<file path="src/rtl/decode_pkg.sv">
// decode_pkg: instruction field positions, immediate modes and the ID/EX pipe register layout.
package decode_pkg;

    localparam int unsigned DATA_W   = 32;
    localparam int unsigned NUM_REGS = 16;
    localparam int unsigned REG_AW   = 4;

    localparam int unsigned OPC_HI   = 31;
    localparam int unsigned OPC_LO   = 29;
    localparam int unsigned FUNCT_HI = 28;
    localparam int unsigned FUNCT_LO = 27;
    localparam int unsigned RD_HI    = 26;
    localparam int unsigned RD_LO    = 23;
    localparam int unsigned RS1_HI   = 22;
    localparam int unsigned RS1_LO   = 19;
    localparam int unsigned RS2_HI   = 18;
    localparam int unsigned RS2_LO   = 15;
    localparam int unsigned IMM15_W  = 15;
    localparam int unsigned IMM19_W  = 19;

    typedef enum logic [1:0] {
        EXT_ZERO   = 2'b00,
        EXT_SIGN   = 2'b01,
        EXT_SIGN19 = 2'b10,
        EXT_UPPER  = 2'b11
    } ext_sel_t;

    typedef struct packed {
        logic                valid;
        logic [DATA_W-1:0]   pc;
        logic [DATA_W-1:0]   rs1_data;
        logic [DATA_W-1:0]   rs2_data;
        logic [DATA_W-1:0]   imm;
        logic [REG_AW-1:0]   rd;
        logic [REG_AW-1:0]   rs1;
        logic [REG_AW-1:0]   rs2;
        logic [1:0]          branch;
        logic                rb_selector;
        logic                we;
        logic                wr_en;
        logic                mem_rd;
    } id_ex_t;

endpackage

</file>
<file path="src/rtl/register_file.sv">
// register_file: 2 combinational read ports, 1 write port, write-through bypass, r0 hardwired to zero.
module register_file
    import decode_pkg::*;
#(
    parameter int unsigned N     = DATA_W,
    parameter int unsigned NREGS = NUM_REGS
) (
    input  logic              clock,
    input  logic              reset,
    input  logic [REG_AW-1:0] rd_addr1,
    input  logic [REG_AW-1:0] rd_addr2,
    output logic [N-1:0]      rd_data1,
    output logic [N-1:0]      rd_data2,
    input  logic              wr_en,
    input  logic [REG_AW-1:0] wr_addr,
    input  logic [N-1:0]      wr_data
);

    logic [N-1:0] r_regs [NREGS];
    logic         w_wr_ok;

    assign w_wr_ok = wr_en && (wr_addr != '0);

    // Storage: cleared on reset, written on the edge, r0 never written
    always_ff @(posedge clock) begin
        if (!reset) begin
            for (int i = 0; i < int'(NREGS); i++) begin
                r_regs[i] <= '0;
            end
        end else if (w_wr_ok) begin
            r_regs[wr_addr] <= wr_data;
        end
    end

    // Read ports: same-cycle WB value wins over stored contents
    always_comb begin
        rd_data1 = '0;
        rd_data2 = '0;
        if (w_wr_ok && (wr_addr == rd_addr1)) begin
            rd_data1 = wr_data;
        end else if (rd_addr1 != '0) begin
            rd_data1 = r_regs[rd_addr1];
        end
        if (w_wr_ok && (wr_addr == rd_addr2)) begin
            rd_data2 = wr_data;
        end else if (rd_addr2 != '0) begin
            rd_data2 = r_regs[rd_addr2];
        end
    end

endmodule

</file>
<file path="src/rtl/decode_stage.sv">
// decode_stage: ID pipeline stage - field slicing, register read, immediate extension,
// load-use hazard detection and the ID/EX pipe register.
// Optional macro DECODE_STALL_CNT_EN adds a 32-bit count of hazard-bubble cycles (stall_count).
module decode_stage
    import decode_pkg::*;
#(
    parameter int unsigned N     = DATA_W,
    parameter int unsigned NREGS = NUM_REGS
) (
    input  logic              clock,
    input  logic              reset,
    input  logic              id_valid,
    input  logic [N-1:0]      instruction_id,
    input  logic [N-1:0]      pc_id,
    input  logic [1:0]        branch,
    input  logic [1:0]        ext_selector,
    input  logic              rb_selector,
    input  logic              we,
    input  logic              wr_en,
    input  logic              mem_rd,
    input  logic              uses_rs2,
    input  logic              flush,
    input  logic              hold,
    input  logic              wb_we,
    input  logic [3:0]        wb_rd,
    input  logic [N-1:0]      wb_data,
    output logic [2:0]        opcode,
    output logic [1:0]        funct,
    output logic              stall,
    output logic              ex_valid,
    output logic [N-1:0]      ex_pc,
    output logic [N-1:0]      ex_rs1_data,
    output logic [N-1:0]      ex_rs2_data,
    output logic [N-1:0]      ex_imm,
    output logic [3:0]        ex_rd,
    output logic [3:0]        ex_rs1,
    output logic [3:0]        ex_rs2,
    output logic [1:0]        ex_branch,
    output logic              ex_rb_selector,
    output logic              ex_we,
    output logic              ex_wr_en,
    output logic              ex_mem_rd
`ifdef DECODE_STALL_CNT_EN
    ,
    output logic [31:0]       stall_count
`endif
);

    logic [REG_AW-1:0]  w_rd;
    logic [REG_AW-1:0]  w_rs1;
    logic [REG_AW-1:0]  w_rs2;
    logic [IMM15_W-1:0] w_imm15;
    logic [IMM19_W-1:0] w_imm19;
    logic [N-1:0]       w_imm;
    logic [N-1:0]       w_rs1_data;
    logic [N-1:0]       w_rs2_data;
    logic               w_hz;
    id_ex_t             w_dec;
    id_ex_t             r_idex;

    assign opcode  = instruction_id[OPC_HI:OPC_LO];
    assign funct   = instruction_id[FUNCT_HI:FUNCT_LO];
    assign w_rd    = instruction_id[RD_HI:RD_LO];
    assign w_rs1   = instruction_id[RS1_HI:RS1_LO];
    assign w_rs2   = instruction_id[RS2_HI:RS2_LO];
    assign w_imm15 = instruction_id[IMM15_W-1:0];
    assign w_imm19 = instruction_id[IMM19_W-1:0];

    register_file #(
        .N     (N),
        .NREGS (NREGS)
    ) u_register_file (
        .clock    (clock),
        .reset    (reset),
        .rd_addr1 (w_rs1),
        .rd_addr2 (w_rs2),
        .rd_data1 (w_rs1_data),
        .rd_data2 (w_rs2_data),
        .wr_en    (wb_we),
        .wr_addr  (wb_rd),
        .wr_data  (wb_data)
    );

    // Immediate extension selected by the control unit
    always_comb begin
        w_imm = '0;
        case (ext_sel_t'(ext_selector))
            EXT_ZERO:   w_imm = N'(w_imm15);
            EXT_SIGN:   w_imm = {{(N-IMM15_W){w_imm15[IMM15_W-1]}}, w_imm15};
            EXT_SIGN19: w_imm = {{(N-IMM19_W){w_imm19[IMM19_W-1]}}, w_imm19};
            EXT_UPPER:  w_imm = N'({w_imm15, 16'h0000});
            default:    w_imm = '0;
        endcase
    end

    // Load-use hazard against the load sitting in EX; hold and flush mask the stall
    assign w_hz  = id_valid && r_idex.valid && r_idex.mem_rd && (r_idex.rd != '0) &&
                   ((w_rs1 == r_idex.rd) || (uses_rs2 && (w_rs2 == r_idex.rd)));
    assign stall = w_hz && !flush && !hold;

    // Decoded payload; control bits are qualified by id_valid
    always_comb begin
        w_dec             = '0;
        w_dec.valid       = id_valid;
        w_dec.pc          = pc_id;
        w_dec.rs1_data    = w_rs1_data;
        w_dec.rs2_data    = w_rs2_data;
        w_dec.imm         = w_imm;
        w_dec.rd          = w_rd;
        w_dec.rs1         = w_rs1;
        w_dec.rs2         = w_rs2;
        w_dec.branch      = branch & {2{id_valid}};
        w_dec.rb_selector = rb_selector & id_valid;
        w_dec.we          = we & id_valid;
        w_dec.wr_en       = wr_en & id_valid;
        w_dec.mem_rd      = mem_rd & id_valid;
    end

    // ID/EX pipe register: reset > flush > hold > hazard bubble > load
    always_ff @(posedge clock) begin
        if (!reset) begin
            r_idex <= '0;
        end else if (flush) begin
            r_idex <= '0;
        end else if (hold) begin
            r_idex <= r_idex;
        end else if (w_hz) begin
            r_idex <= '0;
        end else begin
            r_idex <= w_dec;
        end
    end

`ifdef DECODE_STALL_CNT_EN
    logic [31:0] r_stall_count;

    // Counts cycles in which a hazard bubble is inserted; wraps naturally
    always_ff @(posedge clock) begin
        if (!reset) begin
            r_stall_count <= '0;
        end else if (!flush && !hold && w_hz) begin
            r_stall_count <= r_stall_count + 32'd1;
        end
    end

    assign stall_count = r_stall_count;
`endif

    assign ex_valid       = r_idex.valid;
    assign ex_pc          = r_idex.pc;
    assign ex_rs1_data    = r_idex.rs1_data;
    assign ex_rs2_data    = r_idex.rs2_data;
    assign ex_imm         = r_idex.imm;
    assign ex_rd          = r_idex.rd;
    assign ex_rs1         = r_idex.rs1;
    assign ex_rs2         = r_idex.rs2;
    assign ex_branch      = r_idex.branch;
    assign ex_rb_selector = r_idex.rb_selector;
    assign ex_we          = r_idex.we;
    assign ex_wr_en       = r_idex.wr_en;
    assign ex_mem_rd      = r_idex.mem_rd;

endmodule

</file>
<file path="config.mk">
export PLATFORM = asap7
export DESIGN_NAME = decode_stage
export DESIGN_NICKNAME = d
export VERILOG_FILES = /design/src/rtl/decode_pkg.sv /design/src/rtl/register_file.sv /design/src/rtl/decode_stage.sv
export SDC_FILE = /design/constraint.sdc
export NUM_CORES = 1
export LEC_CHECK = 0
export BUFFER_PORTS_ARGS = -buffer_cell BUFx4_ASAP7_75t_R
export CORE_MARGIN = 2
export CORE_UTILIZATION = 62
export CORNER = WC
export CTS_BUF_LIST = BUFx8_ASAP7_75t_R
export CTS_CLUSTER_DIAMETER = 40
export DETAILED_ROUTE_END_ITERATION = 10
export PLACE_DENSITY = 0.9
export SLEW_MARGIN = 5
export SYNTH_ARGS = -nofsm -noshare
export SYNTH_HDL_FRONTEND = slang
export SYNTH_SLANG_ARGS = --single-unit
</file>
<file path="constraint.sdc">
# times in ps, capacitances in fF
create_clock -name clock -period 470 [get_ports clock]
set_input_delay 47 -clock clock [delete_from_list [all_inputs] [get_ports clock]]
set_output_delay 47 -clock clock [all_outputs]
set_load 0.5 [all_outputs]
</file>
# Word level (Yosys, flattened, before mapping)
# Memories as Yosys holds them, arrays and structs flattened.
# Index checks and enable logic that the tools add are counted.
[op_classes]
mux = 13
n_reduce_logical = 20
eq_ne = 7
bitwise = 6
[ops]
columns = ["op", "n"]
rows = [
  ["$mux 32", 5],
  ["$mux 147", 1],
  ["$pmux 32 s4", 1],
  ["$reduce_or 32->1", 1],
  ["$eq 4x4->1", 4],
  ["$reduce_bool 4->1", 4],
  ["$logic_and 1x1->1", 10],
  ["$mux 1", 5],
  ["$and 1x1->1", 4],
  ["$eq 2x2->1 const B", 2],
  ["$mux 4", 1],
  ["$and 2x2->2", 1],
  ["$eq 2x1->1 const B", 1],
  ["$logic_not 1->1", 2],
  ["$logic_not 2->1", 1],
  ["$reduce_or 2->1", 1],
  ["$logic_or 1x1->1", 1],
  ["$not 1->1", 1],
]
[word_totals]
regBits = 147
mem_bits_rw = 512
wordCells = 60
inputBits = 115
memories = 1
output_inout_bits = 153
[mem_list]
columns = ["memory", "words", "width", "rd", "rd_clocked_by_memory_dff", "write_ports", "line_no", "source"]
rows = [
  ["u_register_file.r_regs", 16, 32, 2, 0, 16, "register_file.sv:19", "logic [N-1:0] r_regs [NREGS];"],
]

# Depth between registers and ports, before layout
# Gate-level depths: netlist of run 1.
[depth]
ltp_word = 7
depth_mapped = 10

# By module
# A second synthesis of run 1 with hierarchy kept.
[unflattened]
cells_unflattened = 4560
hier_area_um2 = 519.354
[modules_own_cells]
columns = ["mod", "cells_per_inst", "area_per_inst_um2", "instances"]
rows = [
  ["register_file", 3727, 420.225, 1],
  ["decode_stage", 833, 99.129, 1],
]

# Worst setup path before layout of run 1
# No wires, ideal clock.
[synth_path]
kind = "register to register"
startpoint = "reg r_idex (netlist bit ex_rd[3])"
endpoint = "reg r_idex (netlist bit ex_rs1_data[23])"
period_less_slack_ps = 450.0
slack_ps = 20.0
path_buffers = 3
t_arrival_ps = 441.7
required_time_ps = 461.8
path_stages_with_launch = 8
cell_sequence = "DFFHQNx1 > XNOR2x2 > OR4x1 > OA221x2 > BUFx3 > BUFx2 > OA211x2 > BUFx3"
[synth_via]
elab_chain_len = 5
[synth_rtl]
columns = ["element", "line_no", "source"]
rows = [
  ["start: declaration", "decode_stage.sv:59", "id_ex_t r_idex;"],
  ["start signal: assignment", "decode_stage.sv:126", "r_idex <= r_idex;"],
  ["start signal: assignment", "decode_stage.sv:130", "r_idex <= w_dec;"],
  ["$eq 4x4->1", "decode_stage.sv:98", "((w_rs1 == r_idex.rd) || (uses_rs2 && (w_rs2 == r_idex.rd)));"],
  ["$logic_and 1x1->1", "decode_stage.sv:98", ""],
  ["$logic_or 1x1->1", "decode_stage.sv:98", ""],
  ["$logic_and 1x1->1 *", "decode_stage.sv:97", "assign w_hz = id_valid && r_idex.valid && r_idex.mem_rd && (r_idex.rd != '0) &&"],
  ["$mux 147 *", "decode_stage.sv:127", "end else if (w_hz) begin"],
]
# Every way passes the cells marked *; elsewhere a longest branch is shown, timed or not.
# A chain may end at the register's enable or synchronous reset.

# Worst setup path in the final report of run 1
[layout_path]
startpoint = "reg r_idex (netlist bit ex_rd[2])"
endpoint = "out stall"
[layout_via]
elab_chain_len = 6
[layout_rtl]
columns = ["element", "line_no", "source"]
rows = [
  ["$eq 4x4->1", "decode_stage.sv:98", ""],
  ["$logic_and 1x1->1", "decode_stage.sv:98", ""],
  ["$logic_or 1x1->1", "decode_stage.sv:98", ""],
  ["$logic_and 1x1->1 *", "decode_stage.sv:97", ""],
  ["$logic_and 1x1->1 * (2 in series)", "decode_stage.sv:99", "assign stall = w_hz && !flush && !hold;"],
  ["end: declaration", "decode_stage.sv:29", "output logic stall,"],
]
# Marks and branches as above.

==> metrics.md, run 1 <==
| Metric | Value |
|---|---|
| Warnings, synthesis | 1 |
| Violated checks | setup timing |
| Setup slack of the most critical reg-to-reg path | -74 ps |
| Final RePlAce weighted congestion | 0.633 |
| Number of distinct standard cells referenced by the synthesized netlist | 32 |
| Initial drt markers | 1822 |
| Clock skew after layout | about 9.1 ps |
| Startpoint of the worst register-to-register path | ex_rd[3] |
| Post-synthesis register bit count | ~630 |
| CP Capture Type | primary output |
| Relative area change from synthesis to final layout | 10.7% |
| FF-to-FF End | ex_imm[20] |
| Hold Startpoint | wb_data[18] |
| CORE AREA | 813 um^2 |
| Hold-critical path depth | 3 |
| Maximum ir drop on the vdd rail | 2030 uV |
| Critical path's largest stage delay | roughly 100 ps |
| Final wirelength | 16800 um |
| Clock slew at reported path FFs | about 23 ps |
| Tot Pwr | roughly 2.8 mW |
| R2r worst-path depth | 9 |
| WP depth | 7 |
| Setup repair after global routing missed its margin | yes |
| Die ar. | ~0.0011 mm^2 |
| Min Clock Period, post-route | approximately 550 ps |
| Half-perimeter wire length of the detailed placement result | about 10000 um |
| Data required time at the worst endpoint | 423 ps |
| First-pass GRT wire length | around 23000 um |
| Vias | 45900 |
| Clock H-tree levels | 3 |
| Critical path class | flip-flop to primary output |
| FFs w/ async S/R, synth | 0 |
| Overall die width | 32.7 um |
| Slew at the pin closest to its max-slew limit | roughly 310 ps |
| Final Instance Count excl. Fillers | just under 5000 |
| Critical path peak fanout | 5 |
| IO Count | approximately 270 |
| Number of CTS-inserted buffers | 75 |
| Global route total overflow | 0 |
| Avg Vias per Cell | between 9 and 10 |
| Power density over the cells | a little under 5000 mW/mm^2 |
| Number of clock sinks | 627 |
| Initial core utilization | 0.629 |
| Wire per inst | ~3.4 um |
| Buffer levels on the longest clock path | 3 |
| Period utilisation layout | 1.18 |
| Most used DFF post-synth | DFFHQNx1 |
| Count of nets left with antenna violations after detail routing | 0 |
| Vias in the first global route | around 38000 |
| Result of the run | finished, violations left |
| Maximum number of pins on one net before global-route repair | 119 |
| Share of layout cells above drive strength 1 | 0.307 |
| Post-detailed-route DRC marker count | 0 |
| Worst Hold End | u_register_file.r_regs[12][18] |
| Type of the most critical hold path | input pin to flip-flop |
| Global-route usage over all layers | 0.170 |
| Smallest setup slack after layout | -84.8 ps |
| Cells after Synth | ~4500 |
| Clock Tree Root | BUFx8 |
| Pleak | 7730 nW |
| Avg Cell Area, Syn | 0.115 um^2 |
| Sequential fraction of the synthesis area | 0.357 |
| Util after Layout | 0.697 |
| Worst slew margin relative to its limit | 0.0180 |
| Clock tree from TritonCTS | built |
| Height of the die | around 33 um |
| Highest-count cells in the layout ignoring fill and taps | AO21x1 (657), INVx1 (656), DFFHQNx1 (627), AND3x1 (505), NAND2x1 (391) |
| Critical path launch point | ex_rd[2] |
| Final-layout worst hold slack | about 7.4 ps |
| Startpoint types | flip-flop |
| Maximum Capacitance Violations | 0 |
| Post-synthesis net count | 4569 |
| Detailed-routing iteration count for the pre-antenna-repair pass | 5 |
| Pins Over Slew Limit | 0 |
| Clock latency of the later-clocked register in the worst-skew pair | 136 ps |
| Most common cell after layout, fill and taps aside | AO21x1 |
| Number of input and output port buffers inserted | roughly 260 |
| Row count | ~110 |
| Antenna Cells | 0 |
| Synthesized area | 512 um^2 |
| Cells traversed along the worst timing path | BUFx3 -> OAI21x1 -> OR5x1 -> OA22x2 -> OR3x1 -> INVx1 -> BUFx4f |
| Highest Clock Rate | ~1800 MHz |
| Number of hold-slack violations in the final timing report | 0 |
| Master of the slowest instance on the critical path | DFFHQNx1 |
| CP top delay family | simple AND/OR/NAND/NOR gates |
| Combined buffer and inverter count along the critical path | 3 |
| CP arrival | between 500 and 600 ps |
| Net count reported at finish | around 4800 |
| Setup violations, final | 148 |
| DP Cell Count | about 4700 |
how the worst max path moves through the flow:
stage                     slack, ps         endpoint
after global routing            -97            stall
after detailed placement         -6        ex_pc[26]
final                           -85            stall
after CTS                       -75            stall
after floorplan                  20  ex_rs1_data[23]
after global placement            4        ex_rs2[0]
synth_stat cells, drive strengths merged (8+ instances only):
cell type,n,share of area
INV,648,0.055
AO222,8,0.0027
BUF,457,0.070
AO221,90,0.026
NOR2,67,0.012
OA221,16,0.0073
NAND2,391,0.067
AND2,175,0.030
DFFHQN,627,0.36
AOI221,8,0.0032
AND3,506,0.087
XNOR2,15,0.0047
OA21,128,0.026
AND4,42,0.0084
AO32,46,0.010
AO21,657,0.11
OA211,351,0.080
OR3,163,0.028
AO22,46,0.012
state kept, by name (all words and copies together) (netlist names):
signal	cells
ex_branch	2
ex_wr_en	1
ex_valid	1
ex_we	1
ex_rs1	4
ex_imm	32
ex_pc	32
ex_rs2_data	32
u_register_file.r_regs	480
ex_rb_selector	1
ex_rd	4
ex_mem_rd	1
ex_rs1_data	32
ex_rs2	4
timing repair:
action	4_1_cts	5_1_grt
endpoints found under the setup margin	77	147
resized for setup	42	90
pin swaps	11	34
setup buffers	10	7
hold buffers	91	3
cloned	6	12
hold endpoints to repair	549	3
routing by layer:
metal	global-route usage	wire, um	vias to the layer above
M1	-	-	15600
M2	0.373	4300	23200
M3	0.336	7750	6187
M4	0.0814	3960	784
M5	0.0384	715	50
M6	0.00165	52	8
M7	0	9	-
worst register-to-register path, stage by stage, from the launching register on:
cell      delay [ps]
DFFHQNx1         103
XNOR2x2           67
OR4x1             67
BUFx3             34
OA221x2           70
BUFx6f            45
BUFx6f            31
OA21x2            36
AO221x1           54
AND2x2            33
metrics by stage:
stage | TNS, ps | instance area, um^2 | worst slack, ps
finish | -6228 | 566 | -84.8
global route | -6974 | 566 | -97.1
CTS | -1870 | 561 | -74.6
detailed placement | -79.3 | 533 | -5.70
global placement | 0 | 533 | 3.72
floorplan | 0 | 512 | 20.0
logic make-up (layout without fill, tap and decap cells):
logic type | Yosys count | after routing | synth area share
AOI/OAI and AO/OA | 1354 | 1355 | 0.280
and+or+nand+nor | 1353 | 1354 | 0.233
buffers and inverters | 1105 | 1359 | 0.125
DFF | 627 | 627 | 0.357
xor gates and xnor gates | 15 | 15 | 0.00473
final cells by class:
type / count / area (um^2)
clock inverters: 21 / 1.01
well taps: 263 / 7.67
clock buffers: 100 / 17.5
inverters: 648 / 28.5
flip-flops and latches: 627 / 183
fillers: 3423 / 247
repair buffers: 590 / 62.9
multi-input cells: 2724 / 266
power breakdown:
part	internal [mW]	switching (mW)	total (mW)	leakage [nW]
Clock	0.568	0.454	1.02	340
Combinational	0.210	0.236	0.451	5790
Sequential	1.28	0.0117	1.29	1590
No activity file was read; power rests on OpenSTA's default activity.
==> run 2: changes to the inputs <==
--- a/config.mk
+++ b/config.mk
@@ -6,13 +6,14 @@
 export NUM_CORES = 1
 export LEC_CHECK = 0
 export BUFFER_PORTS_ARGS = -buffer_cell BUFx4_ASAP7_75t_R
+export CORE_ASPECT_RATIO = 2
 export CORE_MARGIN = 2
-export CORE_UTILIZATION = 62
+export CORE_UTILIZATION = 63
 export CORNER = WC
 export CTS_BUF_LIST = BUFx8_ASAP7_75t_R
 export CTS_CLUSTER_DIAMETER = 40
 export DETAILED_ROUTE_END_ITERATION = 10
-export PLACE_DENSITY = 0.9
+export PLACE_DENSITY = 0.91
 export SLEW_MARGIN = 5
 export SYNTH_ARGS = -nofsm -noshare
 export SYNTH_HDL_FRONTEND = slang
==> run 2 against run 1 <==
  * The flow still finishes with violations (setup timing)
  * First-iteration DRC count decreased by 0.22%
  * Cell area shrank 0.25%
  * Critical path type unchanged
  * Sequential power hardly changed
  * Highest routed layer unchanged
==> metrics.md, run 2 (synthesis results as in run 1) <==
| Metric | Value |
|---|---|
| Result of the run | finished, violations left (unchanged) |
| Violated checks | setup timing (unchanged) |
| Period utilisation layout | 1.22 (was 1.18) |
| Cells traversed along the worst timing path | BUFx3 -> XNOR2x2 -> OR4x1 -> OA22x2 -> OR3x1 -> INVx1 -> BUFx4f (was BUFx3 -> OAI21x1 -> OR5x1 -> OA22x2 -> OR3x1 -> INVx1 -> BUFx4f) |
| Combined buffer and inverter count along the critical path | 3 (unchanged) |
| Vias | 45200 (was 45900) |
| Top Metal Used | M7 (unchanged) |
| Antenna Cells | 0 (unchanged) |
| Number of clock sinks | 627 (unchanged) |
| Critical path peak fanout | 2 (was 5) |
| Initial core utilization | 0.637 (was 0.629) |
| Number of flip-flops in the largest register | 480 (unchanged) |
| Global-route usage over all layers | 0.171 (was 0.170) |
| Detailed-routing iteration count for the pre-antenna-repair pass | 5 (unchanged) |
| Net count reported at finish | 4800 (was 4781) |
| Number of input and output port buffers inserted | 257 (unchanged) |
| Buffer levels on the longest clock path | 3 (unchanged) |
| Maximum Capacitance Violations | 0 (unchanged) |
| Clock skew after layout | 10.5 ps (was 9.11 ps) |
| Type of the most critical hold path | input pin to flip-flop (unchanged) |
| Row count | 148 (was 105) |
| Count of nets left with antenna violations after detail routing | 0 (unchanged) |
| Final-layout worst hold slack | 6.63 ps (was 7.42 ps) |
| Wire per inst | 3.30 um (was 3.38 um) |
| Vias in the first global route | 38800 (was 37900) |
| Routed length on M2 | 3980 um (was 4300 um) |
| Relative area change from synthesis to final layout | 10.4% (was 10.7%) |
| Util after Layout | 0.704 (was 0.697) |
| Pleak | 7650 nW (was 7730 nW) |
| Die ar. | 0.00107 mm^2 (about the same) |
| Slew at the pin closest to its max-slew limit | 248 ps (was 314 ps) |
| Clock H-tree levels | 3 (unchanged) |
| CP arrival | 528 ps (was 508 ps) |
| Post-detailed-route DRC marker count | 0 (unchanged) |
| Maximum number of pins on one net before global-route repair | 122 (was 119) |
| Most common cell after layout, fill and taps aside | INVx1 (was AO21x1) |
| Final wirelength | 16600 um (was 16800 um) |
| Fill cells | 3427 (was 3423) |
| Final RePlAce weighted congestion | 0.648 (was 0.633) |
| Min Clock Period, post-route | 575 ps (was 555 ps) |
| Setup violations, final | 148 (unchanged) |
| Overall die width | 24.2 um (was 32.7 um) |
| Number of CTS-inserted buffers | 66 (was 75) |
| M4 wirelength from detailed routing | 3090 um (was 3960 um) |
| Clock Tree Root | BUFx8 (unchanged) |
| Clock latency of the later-clocked register in the worst-skew pair | 137 ps (was 136 ps) |
| CP top delay family | simple AND/OR/NAND/NOR gates (unchanged) |
| First-pass GRT wire length | 22900 um (was 22800 um) |
| Critical path class | flip-flop to primary output (unchanged) |
| Startpoint types | flip-flop (unchanged) |
| Avg Vias per Cell | 8.98 (was 9.22) |
| CP Capture Type | primary output (unchanged) |
| Power density over the cells | 4690 mW/mm^2 (was 4880 mW/mm^2) |
| Setup repair after global routing missed its margin | yes (unchanged) |
| Share of layout cells above drive strength 1 | 0.304 (was 0.307) |
| Clock slew at reported path FFs | 27 ps (was 23 ps) |
| Data required time at the worst endpoint | 423 ps (about the same) |
| Most flop-heavy register | u_register_file.r_regs (unchanged) |
| Critical path's largest stage delay | 86 ps (was 105 ps) |
| Maximum ir drop on the vdd rail | 3200 uV (was 2030 uV) |
| Clock tree from TritonCTS | built (unchanged) |
| Height of the die | 44.3 um (was 32.7 um) |
| CORE AREA | 803 um^2 (was 813 um^2) |
| DP Cell Count | 4773 (was 4725) |
| Master of the slowest instance on the critical path | DFFHQNx1 (unchanged) |
| Worst slew margin relative to its limit | 0.225 (was 0.0180) |
| Detail Route M3 WL | 8460 um (was 7750 um) |
| Global route total overflow | 0 (unchanged) |
| Initial drt markers | 1818 (was 1822) |
| Number of hold-slack violations in the final timing report | 0 (unchanged) |
| IO Count | 268 (unchanged) |
| Final Instance Count excl. Fillers | 5030 (was 4973) |
| Total negative setup slack | -10189 ps (was -6228 ps) |
| Pins Over Slew Limit | 0 (unchanged) |
| Half-perimeter wire length of the detailed placement result | 10400 um (was 10200 um) |
| Tot Pwr | 2.65 mW (was 2.76 mW) |
| Smallest setup slack after layout | -105 ps (was -84.8 ps) |
| Highest-count cells in the layout ignoring fill and taps | INVx1 (665), AO21x1 (657), DFFHQNx1 (627), AND3x1 (505), NAND2x1 (391) (was AO21x1 (657), INVx1 (656), DFFHQNx1 (627), AND3x1 (505), NAND2x1 (391)) |
| Highest Clock Rate | 1740 MHz (was 1800 MHz) |
-- run 2: metal layers --
layer	vias up	track usage
M1	15600	-
M2	23200	0.328
M3	5434	0.377
M4	873	0.0544
M5	23	0.0675
M6	4	0
M7	-	0.000774
-- run 2: worst paths after layout --
check                                       end  slack (ps)  cells after the start        start
setup / recovery                          stall        -105                      7     ex_rd[1]
hold / removal    u_register_file.r_regs[3][25]           7                      3  wb_data[25]
setup reg to reg                     ex_imm[15]         -94                     11     ex_rd[1]
hold reg to reg                           ex_we         108                      2        ex_we
-- run 2: area by class of cell --
cell class                      count  area [um^2]  share of cell area
Clock buffer                       80         14.0              0.0248
Sequential cell                   627          183               0.324
Tap cell                          296         8.63              0.0153
Clock inverter                     37         1.92             0.00341
Timing Repair Buffer              617         63.2               0.112
Multi-Input combinational cell   2725          266               0.470
Inverter                          648         28.5              0.0504
-- run 2: worst register-to-register path: cells and delay by family, from the launching register on --
family,cells,stage delay [ps]
compound gates,3,142
xor+xnor,1,53
buf+inv,5,178
flops,1,86
simple gates,2,98
-- run 2: where the power goes --
part           internal [mW]  switching, mW
logic                  0.208          0.233
clock network          0.464          0.447
registers               1.28         0.0115
-- run 2: timing repair --
item | 4_1_cts | 5_1_grt
hold endpoints to repair | 552 | 0
setup endpoints to repair | 50 | 148
resized for setup | 18 | 69
hold buffers | 108 | 0
cloned | 4 | 15
pin swaps | 14 | 33
setup buffers | 7 | 8
-- run 2: per-stage QoR --
stage          area (um^2)  worst slack, ps
2_1_floorplan          512             20.0
3_3_place_gp           535            -6.11
3_5_place_dp           535            -15.0
4_1_cts                561            -85.5
5_1_grt                565             -110
6_report               565             -105
==> run 3: changes to the inputs <==
--- a/config.mk
+++ b/config.mk
@@ -6,7 +6,6 @@
 export NUM_CORES = 1
 export LEC_CHECK = 0
 export BUFFER_PORTS_ARGS = -buffer_cell BUFx4_ASAP7_75t_R
-export CORE_ASPECT_RATIO = 2
 export CORE_MARGIN = 2
 export CORE_UTILIZATION = 63
 export CORNER = WC
@@ -14,7 +13,10 @@
 export CTS_CLUSTER_DIAMETER = 40
 export DETAILED_ROUTE_END_ITERATION = 10
 export PLACE_DENSITY = 0.91
+export SETUP_SLACK_MARGIN = 5.0
 export SLEW_MARGIN = 5
 export SYNTH_ARGS = -nofsm -noshare
 export SYNTH_HDL_FRONTEND = slang
+export SYNTH_HIERARCHICAL = 1
+export SYNTH_MINIMUM_KEEP_SIZE = 0
 export SYNTH_SLANG_ARGS = --single-unit
==> run 3 against run 2 <==
  * The flow still finishes with violations (setup timing)
  * Register-to-register slack gained 51 ps
  * Combinational power shrank 2%
  * Cell area grew 0.49%
  * Synthesized area grew 1.5%
  * Synthesized cell count grew 2.4%
  * Clock skew grew 1.1 ps
  * Sequential power is essentially flat
  * Maximum frequency grew 4.9%
  * Sequential share of layout area shrank 0.16 points
  * Global-route usage grew 0.39 points
  * Via count grew 1.7%
==> metrics.md, run 3 <==
| Metric | Value |
|---|---|
| Initial core utilization | 0.640 (was 0.637) |
| Overall die width | 32.7 um (was 24.2 um) |
| Number of CTS-inserted buffers | 77 (was 66) |
| Share of Yosys cell area claimed by the top area cell type | 0.352 (was 0.357) |
| Result of the run | finished, violations left (unchanged) |
| Total negative setup slack | -2171 ps (was -10189 ps) |
| Row count | 105 (was 148) |
| Detailed-routing iteration count for the pre-antenna-repair pass | 6 (was 5) |
| Routed length on M2 | 4490 um (was 3980 um) |
| Largest cells by area after synthesis | DFFHQNx1 (35%), AO21x1 (12%), AND3x1 (10%) (was DFFHQNx1 (36%), AO21x1 (11%), AND3x1 (8.7%)) |
| Non-Filler Cell Area, Final | 568 um^2 (was 565 um^2) |
| Share of layout cells above drive strength 1 | 0.299 (was 0.304) |
| CP top delay family | simple AND/OR/NAND/NOR gates (unchanged) |
| Clock tree from TritonCTS | built (unchanged) |
| CP Capture Type | primary output (unchanged) |
| Top Metal Used | M6 (was M7) |
| Data required time at the worst endpoint | 423 ps (about the same) |
| Global-route usage over all layers | 0.175 (was 0.171) |
| Most common cell after layout, fill and taps aside | AO21x1 (was INVx1) |
| Number of input and output port buffers inserted | 257 (unchanged) |
| Number of flip-flops in the largest register | 480 (unchanged) |
| Clock Tree Root | BUFx8 (unchanged) |
| Clock latency of the later-clocked register in the worst-skew pair | 134 ps (was 137 ps) |
| CORE AREA | 811 um^2 (was 803 um^2) |
| Pleak | 7840 nW (was 7650 nW) |
| Post-detailed-route DRC marker count | 0 (unchanged) |
| Number of clock sinks | 627 (unchanged) |
| Final RePlAce weighted congestion | 0.645 (was 0.648) |
| Maximum number of pins on one net before global-route repair | 113 (was 122) |
| Power density over the cells | 4830 mW/mm^2 (was 4690 mW/mm^2) |
| Warnings, synthesis | 33 (was 1) |
| Critical path peak fanout | 4 (was 2) |
| Smallest setup slack after layout | -78.3 ps (was -105 ps) |
| Synthesized area | 519 um^2 (was 512 um^2) |
| M4 wirelength from detailed routing | 3840 um (was 3090 um) |
| Leading post-synthesis cells by instance count | AO21x1 (708), INVx1 (644), DFFHQNx1 (627) (was AO21x1 (657), INVx1 (647), DFFHQNx1 (627)) |
| Detail Route M3 WL | 7570 um (was 8460 um) |
| Wire per inst | 3.30 um (about the same) |
| Number of distinct standard cells referenced by the synthesized netlist | 36 (was 32) |
| Net count reported at finish | 4852 (was 4800) |
| Critical path's largest stage delay | 114 ps (was 86 ps) |
| Clock H-tree levels | 3 (unchanged) |
| Most flop-heavy register | u_register_file/r_regs (was u_register_file.r_regs) |
| Most used DFF post-synth | DFFHQNx1 (unchanged) |
| Maximum Capacitance Violations | 0 (unchanged) |
| Library cell occupying the most area in the post-synthesis netlist | DFFHQNx1 (unchanged) |
| Placed inst area | 540 um^2 (was 535 um^2) |
| Vias in the first global route | 38900 (was 38800) |
| Period utilisation layout | 1.17 (was 1.22) |
| Count of nets left with antenna violations after detail routing | 0 (unchanged) |
| Maximum ir drop on the vdd rail | 2140 uV (was 3200 uV) |
| Clock skew after layout | 11.6 ps (was 10.5 ps) |
| Type of the most critical hold path | input pin to flip-flop (unchanged) |
| Worst slew margin relative to its limit | 0.122 (was 0.225) |
| Avg Cell Area, Syn | 0.114 um^2 (was 0.115 um^2) |
| Relative area change from synthesis to final layout | 9.28% (was 10.4%) |
| Slew at the pin closest to its max-slew limit | 281 ps (was 248 ps) |
| Master of the slowest instance on the critical path | DFFHQNx1 (unchanged) |
| Final-layout worst hold slack | 7.10 ps (was 6.63 ps) |
| Sequential fraction of the synthesis area | 0.352 (was 0.357) |
| Pins Over Slew Limit | 0 (unchanged) |
| Initial drt markers | 1743 (was 1818) |
| Critical path class | flip-flop to primary output (unchanged) |
| Post-synthesis register bit count | 627 (unchanged) |
| Buffer levels on the longest clock path | 3 (unchanged) |
| Die ar. | 0.00107 mm^2 (about the same) |
| Min Clock Period, post-route | 548 ps (was 575 ps) |
| Violated checks | setup timing (unchanged) |
| Half-perimeter wire length of the detailed placement result | 10600 um (was 10400 um) |
| Avg Vias per Cell | 9.10 (was 8.98) |
| Post-synthesis net count | 4675 (was 4569) |
| Startpoint types | flip-flop (unchanged) |
| Setup repair after global routing missed its margin | yes (unchanged) |
| First-pass GRT wire length | 23400 um (was 22900 um) |
| Most repeated cell in the gate-level netlist after synthesis | AO21x1 (unchanged) |
| IO Count | 268 (unchanged) |
| FFs w/ async S/R, synth | 0 (unchanged) |
| Global route total overflow | 0 (unchanged) |
| Setup violations, final | 111 (was 148) |
| Final wirelength | 16700 um (was 16600 um) |
| Vias | 45900 (was 45200) |
| Highest Clock Rate | 1820 MHz (was 1740 MHz) |
| Tot Pwr | 2.74 mW (was 2.65 mW) |
| Height of the die | 32.7 um (was 44.3 um) |
| Combined buffer and inverter count along the critical path | 2 (was 3) |
| Highest-count cells in the layout ignoring fill and taps | AO21x1 (707), INVx1 (662), DFFHQNx1 (627), AND3x1 (596), NAND2x1 (317) (was INVx1 (665), AO21x1 (657), DFFHQNx1 (627), AND3x1 (505), NAND2x1 (391)) |
| Number of hold-slack violations in the final timing report | 0 (unchanged) |
| Antenna Cells | 0 (unchanged) |
| Cells traversed along the worst timing path | AND4x1 -> OR4x1 -> AO21x2 -> BUFx12f -> NOR3x2 -> BUFx6f (was BUFx3 -> XNOR2x2 -> OR4x1 -> OA22x2 -> OR3x1 -> INVx1 -> BUFx4f) |
| Clock slew at reported path FFs | 22 ps (was 27 ps) |
| CP arrival | 501 ps (was 528 ps) |
| Cells after Synth | 4560 (was 4454) |
run 3: cell types whose count changed after synthesis, sizes merged, moves of 45 or more:
| cell | before | now |
|---|---|---|
| AO21 | 657 | 728 |
| AND2 | 175 | 225 |
| NAND2 | 391 | 317 |
| OA211 | 351 | 294 |
| AO22 | 46 | 1 |
| BUF | 457 | 505 |
| AO32 | 46 | 115 |
| OR3 | 163 | 102 |
| AND3 | 506 | 597 |
run 3: path summary, 6_finish.rpt:
kind	startpoint	to	slack, ps	cells after the start
hold / removal	wb_data[18]	u_register_file/r_regs[15][18]	7	3
hold reg to reg	ex_imm[25]	ex_imm[25]	108	2
setup reg to reg	ex_rd[1]	ex_imm[13]	-43	9
setup / recovery	ex_rd[1]	stall	-78	6
run 3: where the power goes:
part           switching, mW  internal (mW)  total [mW]
registers             0.0113           1.28        1.29
clock network          0.456          0.561        1.02
logic                  0.231          0.201       0.437
total                  0.698           2.04        2.74
run 3: kinds of logic (layout without fill, tap and decap cells):
family | after synthesis | count (layout) | synth area share
AOI/OAI and AO/OA | 1400 | 1400 | 0.279
DFF | 627 | 627 | 0.352
buffers and inverters | 1150 | 1376 | 0.132
and+or+nand+nor | 1367 | 1368 | 0.232
xor gates and xnor gates | 16 | 16 | 0.00517
run 3: tightest hold or removal path, stage by stage:
cell,delay (ps)
BUFx2,23
BUFx4,53
AO21x1,39
run 3: final cells by class:
class / instances / area, um^2
Inverter: 645 / 28.4
Tap cell: 263 / 7.67
Multi-Input combinational cell: 2784 / 268
Timing Repair Buffer: 602 / 61.8
Sequential cell: 627 / 183
Clock inverter: 31 / 1.56
Clock buffer: 98 / 17.1
Fill cell: 3646 / 244
run 3: layer usage:
layer,vias up,track usage
M3,6128,0.344
M7,-,0
M5,35,0.0425
M6,0,0
M1,15800,-
M2,23100,0.382
M4,842,0.0858
run 3: metrics by stage:
stage,cells,util,setup WS [ps]
finish,5050,0.699,-78.3
global route,5050,0.699,-85.5
CTS,5047,0.699,-76.2
detailed placement,4819,0.666,-4.22
global placement,4819,0.666,-0.903
floorplan,4560,-,37.8
run 3: repair_timing:
item | CTS | global route
setup endpoints to repair | 1 | 124
hold endpoints to repair | 554 | 1
hold buffers | 95 | 1
setup buffers | 3 | 1
pin swaps | 47 | 25
cloned | 1 | 1
resized for setup | 14 | 2
